<file path="config.mk">
export PLATFORM = ihp-sg13g2
export DESIGN_NAME = reset_sequencer
export DESIGN_NICKNAME = d
export VERILOG_FILES = /design/src/rtl/rst_seq_pkg.sv /design/src/rtl/lock_filter.sv /design/src/rtl/reset_sequencer.sv
export SDC_FILE = /design/constraint.sdc
export NUM_CORES = 1
export LEC_CHECK = 0
export ABC_AREA = 1
export BUFFER_PORTS_ARGS = -buffer_cell sg13g2_buf_1
export CORE_MARGIN = 25
export CORE_UTILIZATION = 63
export CTS_BUF_LIST = sg13g2_buf_8
export DETAILED_ROUTE_END_ITERATION = 8
export PLACE_DENSITY = 0.89
export SLEW_MARGIN = 20
export SYNTH_ARGS = -nofsm -noshare
export SYNTH_HDL_FRONTEND = slang
export SYNTH_SLANG_ARGS = --single-unit
</file>
<file path="constraint.sdc">
create_clock -name clk -period 4.8 [get_ports clk]
set_input_delay 0.24 -clock clk [delete_from_list [all_inputs] [get_ports clk]]
set_output_delay 0.24 -clock clk [all_outputs]
set_load 0.02 [all_outputs]
</file>
<file path="src/rtl/rst_seq_pkg.sv">
// Shared types and sizing helpers for the reset sequencer.
package rst_seq_pkg;

    typedef enum logic [2:0] {
        StIdle     = 3'd0,
        StPllReset = 3'd1,
        StWaitLock = 3'd2,
        StRelease  = 3'd3,
        StRun      = 3'd4,
        StFault    = 3'd5
    } rst_state_e;

    function automatic int unsigned cnt_width(int unsigned pll_cycles, int unsigned timeout,
                                              int unsigned gap);
        int unsigned m;
        m = pll_cycles;
        if (timeout > m) m = timeout;
        if (gap > m) m = gap;
        return $clog2(m + 1);
    endfunction

    // Must hold MAX_RETRIES+1, the value latched when the sequencer gives up.
    function automatic int unsigned retry_width(int unsigned max_retries);
        return $clog2(max_retries + 2);
    endfunction

endpackage

</file>
<file path="src/rtl/lock_filter.sv">
// Lock bus synchroniser plus consecutive-cycle filter; locked_ok once all locks held LOCK_FILTER
// cycles.
module lock_filter #(
    parameter int unsigned NUM_LOCKS   = 2,
    parameter int unsigned LOCK_FILTER = 16
) (
    input  logic                 clk,
    input  logic                 rst,
    input  logic [NUM_LOCKS-1:0] lock_in,
    output logic [NUM_LOCKS-1:0] lock_sync,
    output logic                 locked_ok
);

    localparam int unsigned FiltW = $clog2(LOCK_FILTER + 1);
    localparam logic [FiltW-1:0] FiltMax = FiltW'(LOCK_FILTER);

    logic [NUM_LOCKS-1:0] meta_q;
    logic [NUM_LOCKS-1:0] sync_q;
    logic [FiltW-1:0]     filt_q;
    logic [FiltW-1:0]     filt_d;

    always_ff @(posedge clk) begin
        if (rst) begin
            meta_q <= '0;
            sync_q <= '0;
            filt_q <= '0;
        end else begin
            meta_q <= lock_in;
            sync_q <= meta_q;
            filt_q <= filt_d;
        end
    end

    always_comb begin
        filt_d = '0;
        if (&sync_q) begin
            filt_d = (filt_q == FiltMax) ? filt_q : filt_q + FiltW'(1);
        end
    end

    assign lock_sync = sync_q;
    assign locked_ok = (filt_q == FiltMax);

endmodule

</file>
<file path="src/rtl/reset_sequencer.sv">
// PLL reset and ordered domain-reset release on the oscillator clock, with retry and fault latch.
// Optional lock-loss statistics are built when RESET_SEQ_LOCK_STATS_EN is defined.
module reset_sequencer
    import rst_seq_pkg::*;
#(
    parameter int unsigned NUM_LOCKS      = 2,
    parameter int unsigned NUM_RST        = 3,
    parameter int unsigned PLL_RST_CYCLES = 64,
    parameter int unsigned LOCK_FILTER    = 16,
    parameter int unsigned LOCK_TIMEOUT   = 1000000,
    parameter int unsigned RELEASE_GAP    = 256,
    parameter int unsigned MAX_RETRIES    = 3
) (
    input  logic                                  clk,
    input  logic                                  rst,
    input  logic                                  enable,
    input  logic [NUM_LOCKS-1:0]                  lock_in,
    output logic                                  pll_rst,
    output logic [NUM_RST-1:0]                    rst_out,
    output logic                                  ready,
    output logic                                  fault,
    output logic [retry_width(MAX_RETRIES)-1:0]   retry_cnt,
    output logic [2:0]                            state_o,
    output logic [15:0]                           lock_loss_cnt,
    output logic [NUM_LOCKS-1:0]                  lock_loss_sticky
);

    localparam int unsigned CntW   = cnt_width(PLL_RST_CYCLES, LOCK_TIMEOUT, RELEASE_GAP);
    localparam int unsigned RetryW = retry_width(MAX_RETRIES);
    localparam int unsigned IdxW   = (NUM_RST > 1) ? $clog2(NUM_RST) : 1;

    localparam logic [CntW-1:0]   PllLast     = CntW'(PLL_RST_CYCLES - 1);
    localparam logic [CntW-1:0]   TimeoutLast = CntW'(LOCK_TIMEOUT - 1);
    localparam logic [CntW-1:0]   GapLast     = CntW'(RELEASE_GAP - 1);
    localparam logic [IdxW-1:0]   RelLast     = IdxW'(NUM_RST - 1);
    localparam logic [RetryW-1:0] MaxRetry    = RetryW'(MAX_RETRIES);

    rst_state_e           state_q, state_d;
    logic [CntW-1:0]      cnt_q, cnt_d;
    logic [IdxW-1:0]      rel_idx_q, rel_idx_d;
    logic [RetryW-1:0]    retry_q, retry_d;
    logic                 pll_rst_q, pll_rst_d;
    logic [NUM_RST-1:0]   rst_out_q, rst_out_d;
    logic                 ready_q, ready_d;
    logic                 fault_q, fault_d;
    logic                 en_meta_q, en_sync_q;
    logic [NUM_LOCKS-1:0] lock_sync;
    logic                 locked_ok;
    logic                 lock_lost;

    lock_filter #(
        .NUM_LOCKS   (NUM_LOCKS),
        .LOCK_FILTER (LOCK_FILTER)
    ) u_lock_filter (
        .clk       (clk),
        .rst       (rst),
        .lock_in   (lock_in),
        .lock_sync (lock_sync),
        .locked_ok (locked_ok)
    );

    assign lock_lost = ~&lock_sync;

    always_ff @(posedge clk) begin
        if (rst) begin
            en_meta_q <= 1'b0;
            en_sync_q <= 1'b0;
            state_q   <= StIdle;
            cnt_q     <= '0;
            rel_idx_q <= '0;
            retry_q   <= '0;
            pll_rst_q <= 1'b1;
            rst_out_q <= '1;
            ready_q   <= 1'b0;
            fault_q   <= 1'b0;
        end else begin
            en_meta_q <= enable;
            en_sync_q <= en_meta_q;
            state_q   <= state_d;
            cnt_q     <= cnt_d;
            rel_idx_q <= rel_idx_d;
            retry_q   <= retry_d;
            pll_rst_q <= pll_rst_d;
            rst_out_q <= rst_out_d;
            ready_q   <= ready_d;
            fault_q   <= fault_d;
        end
    end

    always_comb begin
        state_d   = state_q;
        cnt_d     = (cnt_q == '1) ? cnt_q : cnt_q + CntW'(1);
        rel_idx_d = rel_idx_q;
        retry_d   = retry_q;
        // Losing enable beats lock loss and timeout in the same cycle.
        if (!en_sync_q) begin
            state_d = StIdle;
            retry_d = '0;
        end else begin
            unique case (state_q)
                StIdle:     state_d = StPllReset;
                StPllReset: if (cnt_q == PllLast) state_d = StWaitLock;
                StWaitLock: begin
                    if (locked_ok) begin
                        state_d = StRelease;
                    end else if (cnt_q == TimeoutLast) begin
                        retry_d = retry_q + RetryW'(1);
                        state_d = (retry_q >= MaxRetry) ? StFault : StPllReset;
                    end
                end
                StRelease: begin
                    if (lock_lost) begin
                        state_d = StPllReset;
                    end else if (rel_idx_q == RelLast) begin
                        state_d = StRun;
                    end else if (cnt_q == GapLast) begin
                        rel_idx_d = rel_idx_q + IdxW'(1);
                        cnt_d     = '0;
                    end
                end
                StRun:   if (lock_lost) state_d = StPllReset;
                StFault: state_d = StFault;
                default: state_d = StIdle;
            endcase
        end
        if (state_d != state_q) begin
            cnt_d     = '0;
            rel_idx_d = '0;
        end
    end

    // Outputs decode the next state so they register in step with state_q.
    always_comb begin
        pll_rst_d = !(state_d inside {StWaitLock, StRelease, StRun});
        ready_d   = (state_d == StRun);
        fault_d   = (state_d == StFault);
        rst_out_d = '1;
        if (state_d == StRun) begin
            rst_out_d = '0;
        end else if (state_d == StRelease) begin
            for (int i = 0; i < int'(NUM_RST); i++) begin
                rst_out_d[i] = (i > int'(rel_idx_d));
            end
        end
    end

    assign pll_rst   = pll_rst_q;
    assign rst_out   = rst_out_q;
    assign ready     = ready_q;
    assign fault     = fault_q;
    assign retry_cnt = retry_q;
    assign state_o   = state_q;

`ifdef RESET_SEQ_LOCK_STATS_EN
    logic [15:0]          loss_cnt_q;
    logic [NUM_LOCKS-1:0] sticky_q;
    logic                 loss_event;

    assign loss_event = en_sync_q && lock_lost && (state_q inside {StRelease, StRun});

    always_ff @(posedge clk) begin
        if (rst) begin
            loss_cnt_q <= '0;
            sticky_q   <= '0;
        end else if (loss_event) begin
            loss_cnt_q <= (loss_cnt_q == 16'hFFFF) ? loss_cnt_q : loss_cnt_q + 16'd1;
            sticky_q   <= sticky_q | ~lock_sync;
        end
    end

    assign lock_loss_cnt    = loss_cnt_q;
    assign lock_loss_sticky = sticky_q;
`else
    assign lock_loss_cnt    = '0;
    assign lock_loss_sticky = '0;
`endif

endmodule

</file>
==> summary.md, run 1 <==
| Metric | Value |
|---|---|
| CP Class | reg -> reg |
| IO Port Bufs | 16 |
| Remaining antenna violation count | 0 |
| Ys Warns | 1 |
| Hold depth | 2 |
| Vias | 1767 |
| Post-synthesis cell count | around 280 |
| CTS tree | done |
| Reg-to-Reg End | cnt_q[6]$_SDFF_PP0_ |
| Grt Metal3 use | 0.0795 |
| Buffer levels on the longest clock path | 2 |
| Pwr per Cell Area | 154 nW/um^2 |
| Slew Limit Headroom | 0.884 |
| Share of layout cells above drive strength 1 | 0.0904 |
| Commonest non-fill, non-tap cell in the layout | nand2_1 |
| DIE WIDTH | between 100 and 150 um |
| Largest net degree at the start of global routing | 9 |
| Max Transition Viols Final | 0 |
| Gr ovfl total | 0 |
| Vias in the first global route | 1818 |
| Post_cts resized | 0 |
| Hold Path Sink | u_lock_filter.meta_q[1]$_SDFF_PP0_ |
| Area delta synth->final | 14.1% |
| Total global-route track usage | 0.0532 |
| Final Cycle Share | 0.443 |
| CORE AREA | 6520 um^2 |
| CTS Sinks | 45 |
| Area after DPL | 4710 um^2 |
| Post-CTS Hold Fix Bufs | 0 |
| Die ar. | 17700 um^2 |
| PnR Total Power | 0.000762 W |
| Die height | 133 um |
| RSZ-0062 raised after global routing | no |
| Busiest layer in global routing | Metal2 |
| Max-cap violation count | 0 |
| # rows | 21 |
| Vias/cell | 4.99 |
| Nets | roughly 360 |
| Final hold vios | 0 |
| Post-synthesis sequential area ratio | 0.509 |
| Fmax | 0.470 GHz |
| Element type at the critical path end | flop |
| Commonest cells after routing, fill and taps aside | nand2_1, dfrbpq_1, tiehi |
| Flop2flop setup slack | between 2 and 3 ns |
| HPWL reported at the end of detailed placement | 5.13 mm |
| WHS | between 0.2 and 0.25 ns |
| Iter 0 DRT Violations | 77 |
| Netlist cell types | 30 |
| #FFs+latches synth | 45 |
| Syn Area/Cell | around 15 um^2 |
| Htree depth | 3 |
| Clk slew on worst S/H paths | approximately 0.030 ns |
| Reg2reg start | cnt_q[0]$_SDFF_PP0_ |
| Initial core utilization | 0.664 |
| RD Place Congestion | about 0.5 |
| Io pins | 35 |
| Synth top area cells | dfrbpq_1, nand2_1, nor2_1 |
| Layout fillers | 286 |
| Hold path startpoint | lock_in[1] |
| Crit path time final | approximately 2.1 ns |
| Skew final | between 0.004 and 0.005 ns |
| Post-route DRC | 0 |
| Metal2 Use GR | 0.140 |
| IR drop worst, VDD | approximately 1.3 mV |
| Initial antenna violation count | 0 |
| First-pass GRT wire length | 10.7 mm |
| Req. time, crit path | 4.84 ns |
| Setup TNS | 0 ns |
| Initial DRT Pass Iterations | 4 |
| Post-Syn Area | 4330 um^2 |
| Metal4 Use GR | 0 |
| Status | complete, no violations |
| CTS root buffer | buf_8 |
| Worst skew pair latency | 0.17 ns |
| Endpoints failing setup | 0 |
| CTS buffer count | 9 |
| LEAKAGE | 123 nW |
| Worst path arrival time | 2.17 ns |
| Synth top area share | 0.509 |
| FF-to-FF path depth | 15 |
| CP Launch Type | flop |
| Cell taking the most area after synthesis | dfrbpq_1 |
| Routed WL | 6.39 mm |
| Post-route cell area | 4940 um^2 |
| Post-CTS setup buffers | 0 |
| Pins over their fanout limit | 0 |
| Tap cells | 0 |
| Crit-path max FO | 8 |
| Worst Max-Slew Pin Slew | 0.291 ns |
| Min-delay worst type | in -> reg |
| # diodes | 0 |
| Wirelength per Cell | 18.0 um |
[synthesized netlist by cell type, drive strengths merged]
cell    count
nand2      49
dfrbpq     45
nor2       31
inv        29
a21oi      25
buf        23
nand3      17
nor2b      15
nor3       14
xnor2      14
nand2b      5
o21ai       3
a22oi       2
nand4       2
or2         2
xor2        2
and3        1
nor4        1
tiehi       1
tielo       1
[layer usage]
metal	vias to the layer above	wire [um]
Metal4	2	68
Metal3	17	2630
Metal5	-	3
Metal2	754	3680
Metal1	994	-
[state kept, by name, summed over array words and instances (netlist names)]
register                 count
en_sync_q                    1
cnt_q                       20
retry_cnt                    3
state_o                      3
fault                        1
ready                        1
u_lock_filter.filt_q         5
rst_out                      3
pll_rst                      1
rel_idx_q                    2
u_lock_filter.lock_sync      2
en_meta_q                    1
u_lock_filter.meta_q         2
[per-stage QoR]
| step | worst slack, ns | cells | util |
|---|---|---|---|
| global placement | 2.85 | 342 | 0.723 |
| finish | 2.67 | 354 | 0.758 |
| detailed placement | 2.73 | 342 | 0.723 |
| global route | 2.46 | 354 | 0.758 |
| floorplan | 3.05 | 343 | - |
| CTS | 2.70 | 354 | 0.758 |
[power by group]
group	internal, W	total (W)	switching [W]
Combinational	0.00000497	0.0000226	0.0000176
Clock	0.000139	0.000229	0.0000895
Sequential	0.000508	0.000510	0.00000216
Total	0.000652	0.000762	0.000109
[worst max-delay path, stage by stage, from the launching register on]
cell,delay (ns)
dfrbpq_1,0.22
nand2_2,0.09
nor3_2,0.12
nand3_1,0.17
nor2_2,0.12
nand2_2,0.09
nor2b_2,0.09
nand2_2,0.08
nor2_2,0.08
nand3_1,0.18
nor3_2,0.18
inv_2,0.06
nor2_2,0.10
nand2b_2,0.11
buf_1,0.22
a21oi_2,0.09
[how the worst max path moves through the flow]
stage / start / to / slack, ns / cells after the start
final: cnt_q[0]$_SDFF_PP0_ / cnt_q[6]$_SDFF_PP0_ / 2.67 / 15
after global routing: cnt_q[0]$_SDFF_PP0_ / cnt_q[4]$_SDFF_PP0_ / 2.46 / 15
after CTS: cnt_q[0]$_SDFF_PP0_ / cnt_q[6]$_SDFF_PP0_ / 2.70 / 15
after detailed placement: cnt_q[0]$_SDFF_PP0_ / cnt_q[6]$_SDFF_PP0_ / 2.73 / 15
after global placement: cnt_q[16]$_SDFF_PP0_ / cnt_q[0]$_SDFF_PP0_ / 2.85 / 15
after floorplan: cnt_q[0]$_SDFF_PP0_ / cnt_q[0]$_SDFF_PP0_ / 3.05 / 16
[cells by family (layout without fill, tap and decap cells)]
kind of cell / Yosys count / count (layout) / synth area share
simple gates: 137 / 137 / 0.266
buf+inv: 52 / 63 / 0.0914
flops: 45 / 45 / 0.509
compound gates: 30 / 30 / 0.0763
xor+xnor: 16 / 16 / 0.0536
other cells: 2 / 63 / 0.00335
[cell type report]
| type | instances | area, um^2 | area share |
|---|---|---|---|
| flip-flops and latches | 45 | 2200 | 0.446 |
| tie cells | 63 | 457 | 0.0926 |
| repair buffers | 22 | 160 | 0.0323 |
| clock buffers | 9 | 212 | 0.0430 |
| clock inverters | 3 | 16.3 | 0.00331 |
| multi-input cells | 183 | 1710 | 0.347 |
| inverters | 29 | 174 | 0.0353 |
Note: power is estimated with default switching activity, not from simulation.
==> inputs of run 2 (changes only) <==
ABC_AREA = 0   (was 1)
CORE_UTILIZATION = 53   (was 63)
PLACE_DENSITY = 0.79   (was 0.89)
clock period = 1.8 ns   (was 4.8 ns; I/O delays follow)
==> run 2 against run 1 <==
Net effect:
- sequential share of layout area fell by 0.21 points
- hold slack got worse by 0.15 ns
- critical path depth fell by 7
- setup slack got worse by 2.5 ns
- die area rose by 9.9%
- global-route usage fell by 0.28 points
- highest routed layer unchanged
- critical endpoint is now pll_rst$_SDFF_PP1_
- utilization fell by 12 points
- clock-buffer cell count did not move
- critical path type unchanged
- area after synthesis fell by 2.3%
- register-to-register slack got worse by 2.5 ns
- first-iteration DRC count rose by 130%
==> summary.md, run 2 <==
| Metric | Value |
|---|---|
| Synth top area cells | dfrbpq_1, a21oi_1, nor2_1 (was dfrbpq_1, nand2_1, nor2_1) |
| Vias/cell | 5.40 (was 4.99) |
| FF-to-FF path depth | 8 (was 15) |
| Total global-route track usage | 0.0504 (was 0.0532) |
| Initial antenna violation count | 0 (unchanged) |
| CTS root buffer | buf_8 (unchanged) |
| CORE AREA | 7720 um^2 (was 6520 um^2) |
| CP Buf/Inv Count | 1 (was 2) |
| Endpoints failing setup | 0 (unchanged) |
| Gr ovfl total | 0 (unchanged) |
| IO Port Bufs | 16 (unchanged) |
| Most common library cells after synthesis | dfrbpq_1, a21oi_1, nor2_1, buf_1, nand2_1 (was nand2_1, dfrbpq_1, nor2_1, inv_1, buf_1) |
| Max Transition Viols Final | 0 (unchanged) |
| Synth top area share | 0.521 (was 0.509) |
| Routed WL | 6.79 mm (was 6.39 mm) |
| Htree depth | 3 (unchanged) |
| CTS buffer count | 9 (unchanged) |
| # diodes | 0 (unchanged) |
| Worst path top cell family by delay | simple AND/OR/NAND/NOR gates (unchanged) |
| Setup TNS | 0 ns (unchanged) |
| Largest net degree at the start of global routing | 9 (unchanged) |
| Slew Limit Headroom | 0.875 (was 0.884) |
| CP peak stage delay | 0.24 ns (was 0.22 ns) |
| Clk slew on worst S/H paths | 0.03 ns (about the same) |
| WP depth | 8 (was 15) |
| Tap cells | 0 (unchanged) |
| Crit path time final | 1.67 ns (was 2.13 ns) |
| Slowest-stage cell, CP | nor4_2 (was dfrbpq_1) |
| Metal3 wire len | 3.04 mm (was 2.63 mm) |
| Vias | 1821 (was 1767) |
| Pins over their fanout limit | 0 (unchanged) |
| Min-delay worst type | in -> reg (unchanged) |
| Post-synthesis sequential area ratio | 0.521 (was 0.509) |
| Max reg flops | 20 (unchanged) |
| Max layer used | Metal5 (unchanged) |
| Buffer levels on the longest clock path | 2 (unchanged) |
| DIE WIDTH | 139 um (was 133 um) |
| Req. time, crit path | 1.85 ns (was 4.84 ns) |
| Initial DRT Pass Iterations | 4 (unchanged) |
| Iter 0 DRT Violations | 176 (was 77) |
| CP Launch Type | flop (unchanged) |
| Io pins | 35 (unchanged) |
| Post-Syn Area | 4230 um^2 (was 4330 um^2) |
| Layout fillers | 399 (was 286) |
| RD Place Congestion | 0.499 (was 0.494) |
| Post-synthesis cell count | 253 (was 282) |
| Crit path top cell by count | nor4_2 |
| Status | complete, no violations (unchanged) |
| Post_cts resized | 0 (unchanged) |
| Hold depth | 2 (unchanged) |
| RSZ-0062 raised after global routing | no (unchanged) |
| Vias in the first global route | 1866 (was 1818) |
| Most flops, register | cnt_q (unchanged) |
| Top flop regs | cnt_q (20), u_lock_filter.filt_q (5) (unchanged) |
| Crit-path max FO | 5 (was 8) |
| Netlist cell types | 33 (was 30) |
| Final hold vios | 0 (unchanged) |
| Pwr per Cell Area | 409 nW/um^2 (was 154 nW/um^2) |
| Dpl cells | 321 (was 342) |
| Worst path arrival time | 1.72 ns (was 2.17 ns) |
| Post-route DRC | 0 (unchanged) |
| Final Non-Filler Cells | 337 (was 354) |
| Skew final | 0.00371 ns (was 0.00408 ns) |
| Commonest cells after routing, fill and taps aside | dfrbpq_1, tiehi, buf_1 (was nand2_1, dfrbpq_1, tiehi) |
| Die ar. | 19400 um^2 (was 17700 um^2) |
| Synth Flop Type | dfrbpq_1 (unchanged) |
| Final Cycle Share | 0.927 (was 0.443) |
| Area delta synth->final | 17.4% (was 14.1%) |
| Max-cap violation count | 0 (unchanged) |
| IR drop worst, VDD | 3.62 mV (was 1.32 mV) |
| CP Class | reg -> reg (unchanged) |
| Fmax | 0.599 GHz (was 0.470 GHz) |
| Die height | 139 um (was 133 um) |
| Worst skew pair latency | 0.17 ns (about the same) |
| Share of layout cells above drive strength 1 | 0.0593 (was 0.0904) |
| Metal2 WL | 3.59 mm (was 3.68 mm) |
| LEAKAGE | 191 nW (was 123 nW) |
| Syn Area/Cell | 16.7 um^2 (was 15.4 um^2) |
| Initial core utilization | 0.548 (was 0.664) |
| Cell taking the most area after synthesis | dfrbpq_1 (unchanged) |
| Nets | 341 (was 358) |
| PnR Total Power | 0.00203 W (was 0.000762 W) |
| Crit path cell chain | nor4_1 -> nand3_1 -> buf_4 -> nor4_2 -> nor2b_2 -> a221oi_1 -> nor4_2 -> nor2_1 (was nand2_2 -> nor3_2 -> nand3_1 -> nor2_2 -> nand2_2 -> nor2b_2 -> nand2_2 -> nor2_2 -> nand3_1 -> nor3_2 -> inv_2 -> nor2_2 -> nand2b_2 -> buf_1 -> a21oi_2) |
| Metal4 wire length | 141 um (was 68 um) |
| Most frequent cell after synthesis | dfrbpq_1 (was nand2_1) |
| Element type at the critical path end | flop (unchanged) |
| HPWL reported at the end of detailed placement | 5.43 mm (was 5.13 mm) |
| #FFs+latches synth | 45 (unchanged) |
| Wirelength per Cell | 20.1 um (was 18.0 um) |
| CTS tree | done (unchanged) |
| CTS Sinks | 45 (unchanged) |
| # rows | 23 (was 21) |
| Worst Max-Slew Pin Slew | 0.312 ns (was 0.291 ns) |
| Remaining antenna violation count | 0 (unchanged) |
| Ys Warns | 1 (unchanged) |
| First-pass GRT wire length | 11.2 mm (was 10.7 mm) |
run 2: cell type report:
class / count / area (um^2) / share of cell area
clock inverters: 3 / 16.3 / 0.00329
repair buffers: 36 / 272 / 0.0548
flip-flops and latches: 45 / 2200 / 0.444
inverters: 10 / 54.4 / 0.0110
tie cells: 63 / 457 / 0.0921
clock buffers: 9 / 212 / 0.0428
multi-input cells: 171 / 1750 / 0.352
run 2: worst paths after layout:
| path | from | endpoint | slack [ns] |
|---|---|---|---|
| worst max register to register | cnt_q[13]$_SDFF_PP0_ | pll_rst$_SDFF_PP1_ | 0.13 |
| worst max-delay path | cnt_q[13]$_SDFF_PP0_ | pll_rst$_SDFF_PP1_ | 0.13 |
| worst min register to register | u_lock_filter.meta_q[1]$_SDFF_PP0_ | u_lock_filter.lock_sync[1]$_SDFF_PP0_ | 0.26 |
| worst min-delay path | lock_in[0] | u_lock_filter.meta_q[0]$_SDFF_PP0_ | 0.06 |
run 2: logic make-up (layout without fill, tap and decap cells):
| family | Yosys count | in the layout | share of synthesized area |
|---|---|---|---|
| other | 2 | 63 | 0.00343 |
| AND/OR/NAND/NOR | 114 | 114 | 0.255 |
| buffers and inverters | 35 | 58 | 0.0622 |
| multiplexers | 3 | 3 | 0.0129 |
| AO/OA/AOI/OAI | 36 | 36 | 0.0837 |
| flip-flops | 45 | 45 | 0.521 |
| XOR/XNOR | 18 | 18 | 0.0618 |
run 2: timing repair:
item / in CTS / in global routing
hold buffers: 0 / 0
setup buffers: 0 / 4
endpoints found under the setup margin: 1 / 13
pin swaps: 1 / 5
run 2: per-layer routing:
layer | track usage | up-vias
Metal5 | 0 | -
Metal4 | 0 | 4
Metal3 | 0.0780 | 48
Metal2 | 0.129 | 783
Metal1 | - | 986
run 2: per-stage QoR:
step	worst slack (ns)	hold slack (ns)	util	cell area, um^2
floorplan	0.305	0.151	-	4670
global placement	0.120	0.240	0.608	4700
detailed placement	-0.00665	0.238	0.608	4700
CTS	0.00299	0.0518	0.638	4920
global route	0.00855	0.0517	0.643	4960
finish	0.131	0.0627	0.643	4960
run 2: where the power goes:
part	internal, W	switching (W)
Sequential	0.00135	0.00000657
Clock	0.000372	0.000239
Combinational	0.0000136	0.0000460
==> inputs of run 3 (changes only) <==
clock period = 1.5 ns   (was 1.8 ns; I/O delays follow)
==> run 3 against run 2 <==
Net effect:
- first-iteration DRC count down 44%
- the flow now finishes with violations (setup timing)
- largest cell class unchanged
- largest power group unchanged
- clock power up 21%
- non-clock buffer count up 25
- clock skew down 0.00058 ns
- hold slack worse by 0.018 ns
- final cell count up 7.4%
- highest routed layer unchanged
==> summary.md, run 3 (same netlist as run 2, synthesis figures left out) <==
| Metric | Value |
|---|---|
| Top flop regs | cnt_q (20), u_lock_filter.filt_q (5) (unchanged) |
| Crit path cell chain | nor4_2 -> nand3_1 -> buf_4 -> nor4_2 -> o21ai_1 -> o21ai_1 -> o21ai_1 -> buf_2 -> buf_8 -> a21oi_2 (was nor4_1 -> nand3_1 -> buf_4 -> nor4_2 -> nor2b_2 -> a221oi_1 -> nor4_2 -> nor2_1) |
| Net switching power | 0.000367 W (was 0.000291 W) |
| Post-route DRC | 0 (unchanged) |
| Area delta synth->final | 27.4% (was 17.4%) |
| Die height | 139 um (unchanged) |
| CP Class | reg -> reg (unchanged) |
| CTS root buffer | buf_8 (unchanged) |
| IO Port Bufs | 16 (unchanged) |
| FF-to-FF path depth | 10 (was 8) |
| Vias in the first global route | 1893 (was 1866) |
| Setup WS post-layout | -0.0466 ns (was 0.131 ns) |
| Min-delay worst type | in -> reg (unchanged) |
| First-pass GRT wire length | 11.2 mm (about the same) |
| CP peak stage delay | 0.19 ns (was 0.24 ns) |
| Crit-path max FO | 6 (was 5) |
| # rows | 23 (unchanged) |
| Gr ovfl total | 0 (unchanged) |
| Final Cycle Share | 1.03 (was 0.927) |
| Sequential cell area | 2210 um^2 (was 2200 um^2) |
| CP Launch Type | flop (unchanged) |
| Pins over their fanout limit | 0 (unchanged) |
| Violated checks | setup timing |
| Die ar. | 19400 um^2 (unchanged) |
| Clk slew on worst S/H paths | 0.03 ns (about the same) |
| Final hold vios | 0 (unchanged) |
| Worst skew pair latency | 0.17 ns (about the same) |
| Routed WL | 7.28 mm (was 6.79 mm) |
| Initial DRT Pass Iterations | 4 (unchanged) |
| Fmax | 0.647 GHz (was 0.599 GHz) |
| Internal | 0.00211 W (was 0.00174 W) |
| Max-cap violation count | 0 (unchanged) |
| Commonest non-fill, non-tap cell in the layout | buf_1 |
| Skew final | 0.00313 ns (was 0.00371 ns) |
| # diodes | 0 (unchanged) |
| Largest net degree at the start of global routing | 9 (unchanged) |
| Most flops, register | cnt_q (unchanged) |
| CTS tree | done (unchanged) |
| Hold depth | 2 (unchanged) |
| Layout fillers | 352 (was 399) |
| DIE WIDTH | 139 um (unchanged) |
| Buffer levels on the longest clock path | 2 (unchanged) |
| Worst path arrival time | 1.60 ns (was 1.72 ns) |
| Tap cells | 0 (unchanged) |
| HPWL reported at the end of detailed placement | 5.41 mm (was 5.43 mm) |
| Commonest cells after routing, fill and taps aside | buf_1, tiehi, dfrbpq_1 (was dfrbpq_1, tiehi, buf_1) |
| LEAKAGE | 177 nW (was 191 nW) |
| CORE AREA | 7720 um^2 (unchanged) |
| Slew Limit Headroom | 0.909 (was 0.875) |
| Iter 0 DRT Violations | 99 (was 176) |
| CTS buffer count | 9 (unchanged) |
| Vias/cell | 5.25 (was 5.40) |
| IR drop worst, VDD | 4.61 mV (was 3.62 mV) |
| Crit path top cell by count | o21ai_1 (was nor4_2) |
| Layout Utilization | 0.698 (was 0.643) |
| RD Place Congestion | 0.502 (was 0.499) |
| Max reg flops | 20 (unchanged) |
| Clock power frac | 0.299 (was 0.301) |
| Initial core utilization | 0.548 (unchanged) |
| PnR Total Power | 0.00247 W (was 0.00203 W) |
| Switching Share | 0.148 (was 0.143) |
| Wirelength per Cell | 20.1 um (about the same) |
| Status | finished with violations (was complete, no violations) |
| Endpoints failing setup | 16 (was 0) |
| Combinational group share of total power | 0.042 (was 0.029) |
| Max Transition Viols Final | 0 (unchanged) |
| Slowest-stage cell, CP | dfrbpq_1 (was nor4_2) |
| Htree depth | 3 (unchanged) |
| Io pins | 35 (unchanged) |
| Element type at the critical path end | flop (unchanged) |
| Initial antenna violation count | 0 (unchanged) |
| Crit path time final | 1.55 ns (was 1.67 ns) |
| Worst Max-Slew Pin Slew | 0.228 ns (was 0.312 ns) |
| Vias | 1900 (was 1821) |
| Remaining antenna violation count | 0 (unchanged) |
| Pwr per Cell Area | 459 nW/um^2 (was 409 nW/um^2) |
| Post-CTS Hold Fix Bufs | 0 (unchanged) |
| Area occupied by multi-input gates | 1900 um^2 (was 1750 um^2) |
| RSZ-0062 raised after global routing | yes (was no) |
| Nets | 366 (was 341) |
| Share of layout cells above drive strength 1 | 0.149 (was 0.0593) |
| Req. time, crit path | 1.55 ns (was 1.85 ns) |
| CTS Sinks | 45 (unchanged) |
| Sequential share of power | 0.659 (was 0.670) |
| Total global-route track usage | 0.0513 (was 0.0504) |
## run 3: cell count changes in the layout (fill, tap and decap cells not counted), moves of 3 or more
cell     change
buf_1       +18
nor4_2       +4
nor4_1       -4
a21oi_2     +15
a21oi_1     -15
nor2_1       -3
nor2_2       +3
buf_8        +4
## run 3: power by group through the flow
| stage | Combinational, W | Sequential (W) | Clock [W] |
|---|---|---|---|
| floorplan | 0.0000638 | 0.00165 | 0 |
| global placement | 0.0000724 | 0.00164 | 0 |
| detailed placement | 0.0000730 | 0.00164 | 0 |
| CTS | 0.0000893 | 0.00163 | 0.000759 |
| global route | 0.000114 | 0.00163 | 0.000808 |
| finish | 0.000103 | 0.00163 | 0.000740 |
## run 3: worst max-delay path: cells and delay by family, from the launching register on
| kind | cells | cell delay [ns] |
|---|---|---|
| buf+inv | 3 | 0.35 |
| simple gates | 3 | 0.42 |
| flops | 1 | 0.19 |
| compound gates | 4 | 0.46 |
## run 3: layer usage
layer	GRT usage	wire length, um	vias to the layer above
Metal4	0	172	2
Metal1	-	-	1038
Metal2	0.126	3780	818
Metal3	0.0836	3330	42
Metal5	0	3	-
## run 3: worst paths after layout
kind | startpoint | end | slack, ns
max | cnt_q[13]$_SDFF_PP0_ | cnt_q[3]$_SDFF_PP0_ | -0.05
min reg2reg | u_lock_filter.meta_q[0]$_SDFF_PP0_ | u_lock_filter.lock_sync[0]$_SDFF_PP0_ | 0.26
max reg2reg | cnt_q[13]$_SDFF_PP0_ | cnt_q[3]$_SDFF_PP0_ | -0.05
min | lock_in[1] | u_lock_filter.meta_q[1]$_SDFF_PP0_ | 0.04
## run 3: layout make-up
class / count / area share
Sequential cell: 45 / 0.410
Multi-Input combinational cell: 171 / 0.353
Clock buffer: 9 / 0.0394
Inverter: 10 / 0.0101
Timing Repair Buffer: 61 / 0.0994
Clock inverter: 3 / 0.00303
Tie cell: 63 / 0.0849
## run 3: stage by stage
stage          hold slack (ns)  std cells  setup slack (ns)  TNS [ns]  area [um^2]
6_report                0.0447        362           -0.0466    -0.475         5390
5_1_grt                 0.0316        362            -0.155     -2.99         5390
3_3_place_gp             0.225        341           -0.0116   -0.0615         4860
4_1_cts                 0.0300        359          0.000521         0         5250
2_1_floorplan            0.136        314           0.00467         0         4670
3_5_place_dp             0.224        341           -0.0801    -0.742         4860
## run 3: repair_timing
| item | CTS | global route |
|---|---|---|
| pin swaps | 7 | 14 |
| resized for setup | 15 | 21 |
| setup buffers | 6 | 5 |
| setup endpoints to repair | 15 | 30 |
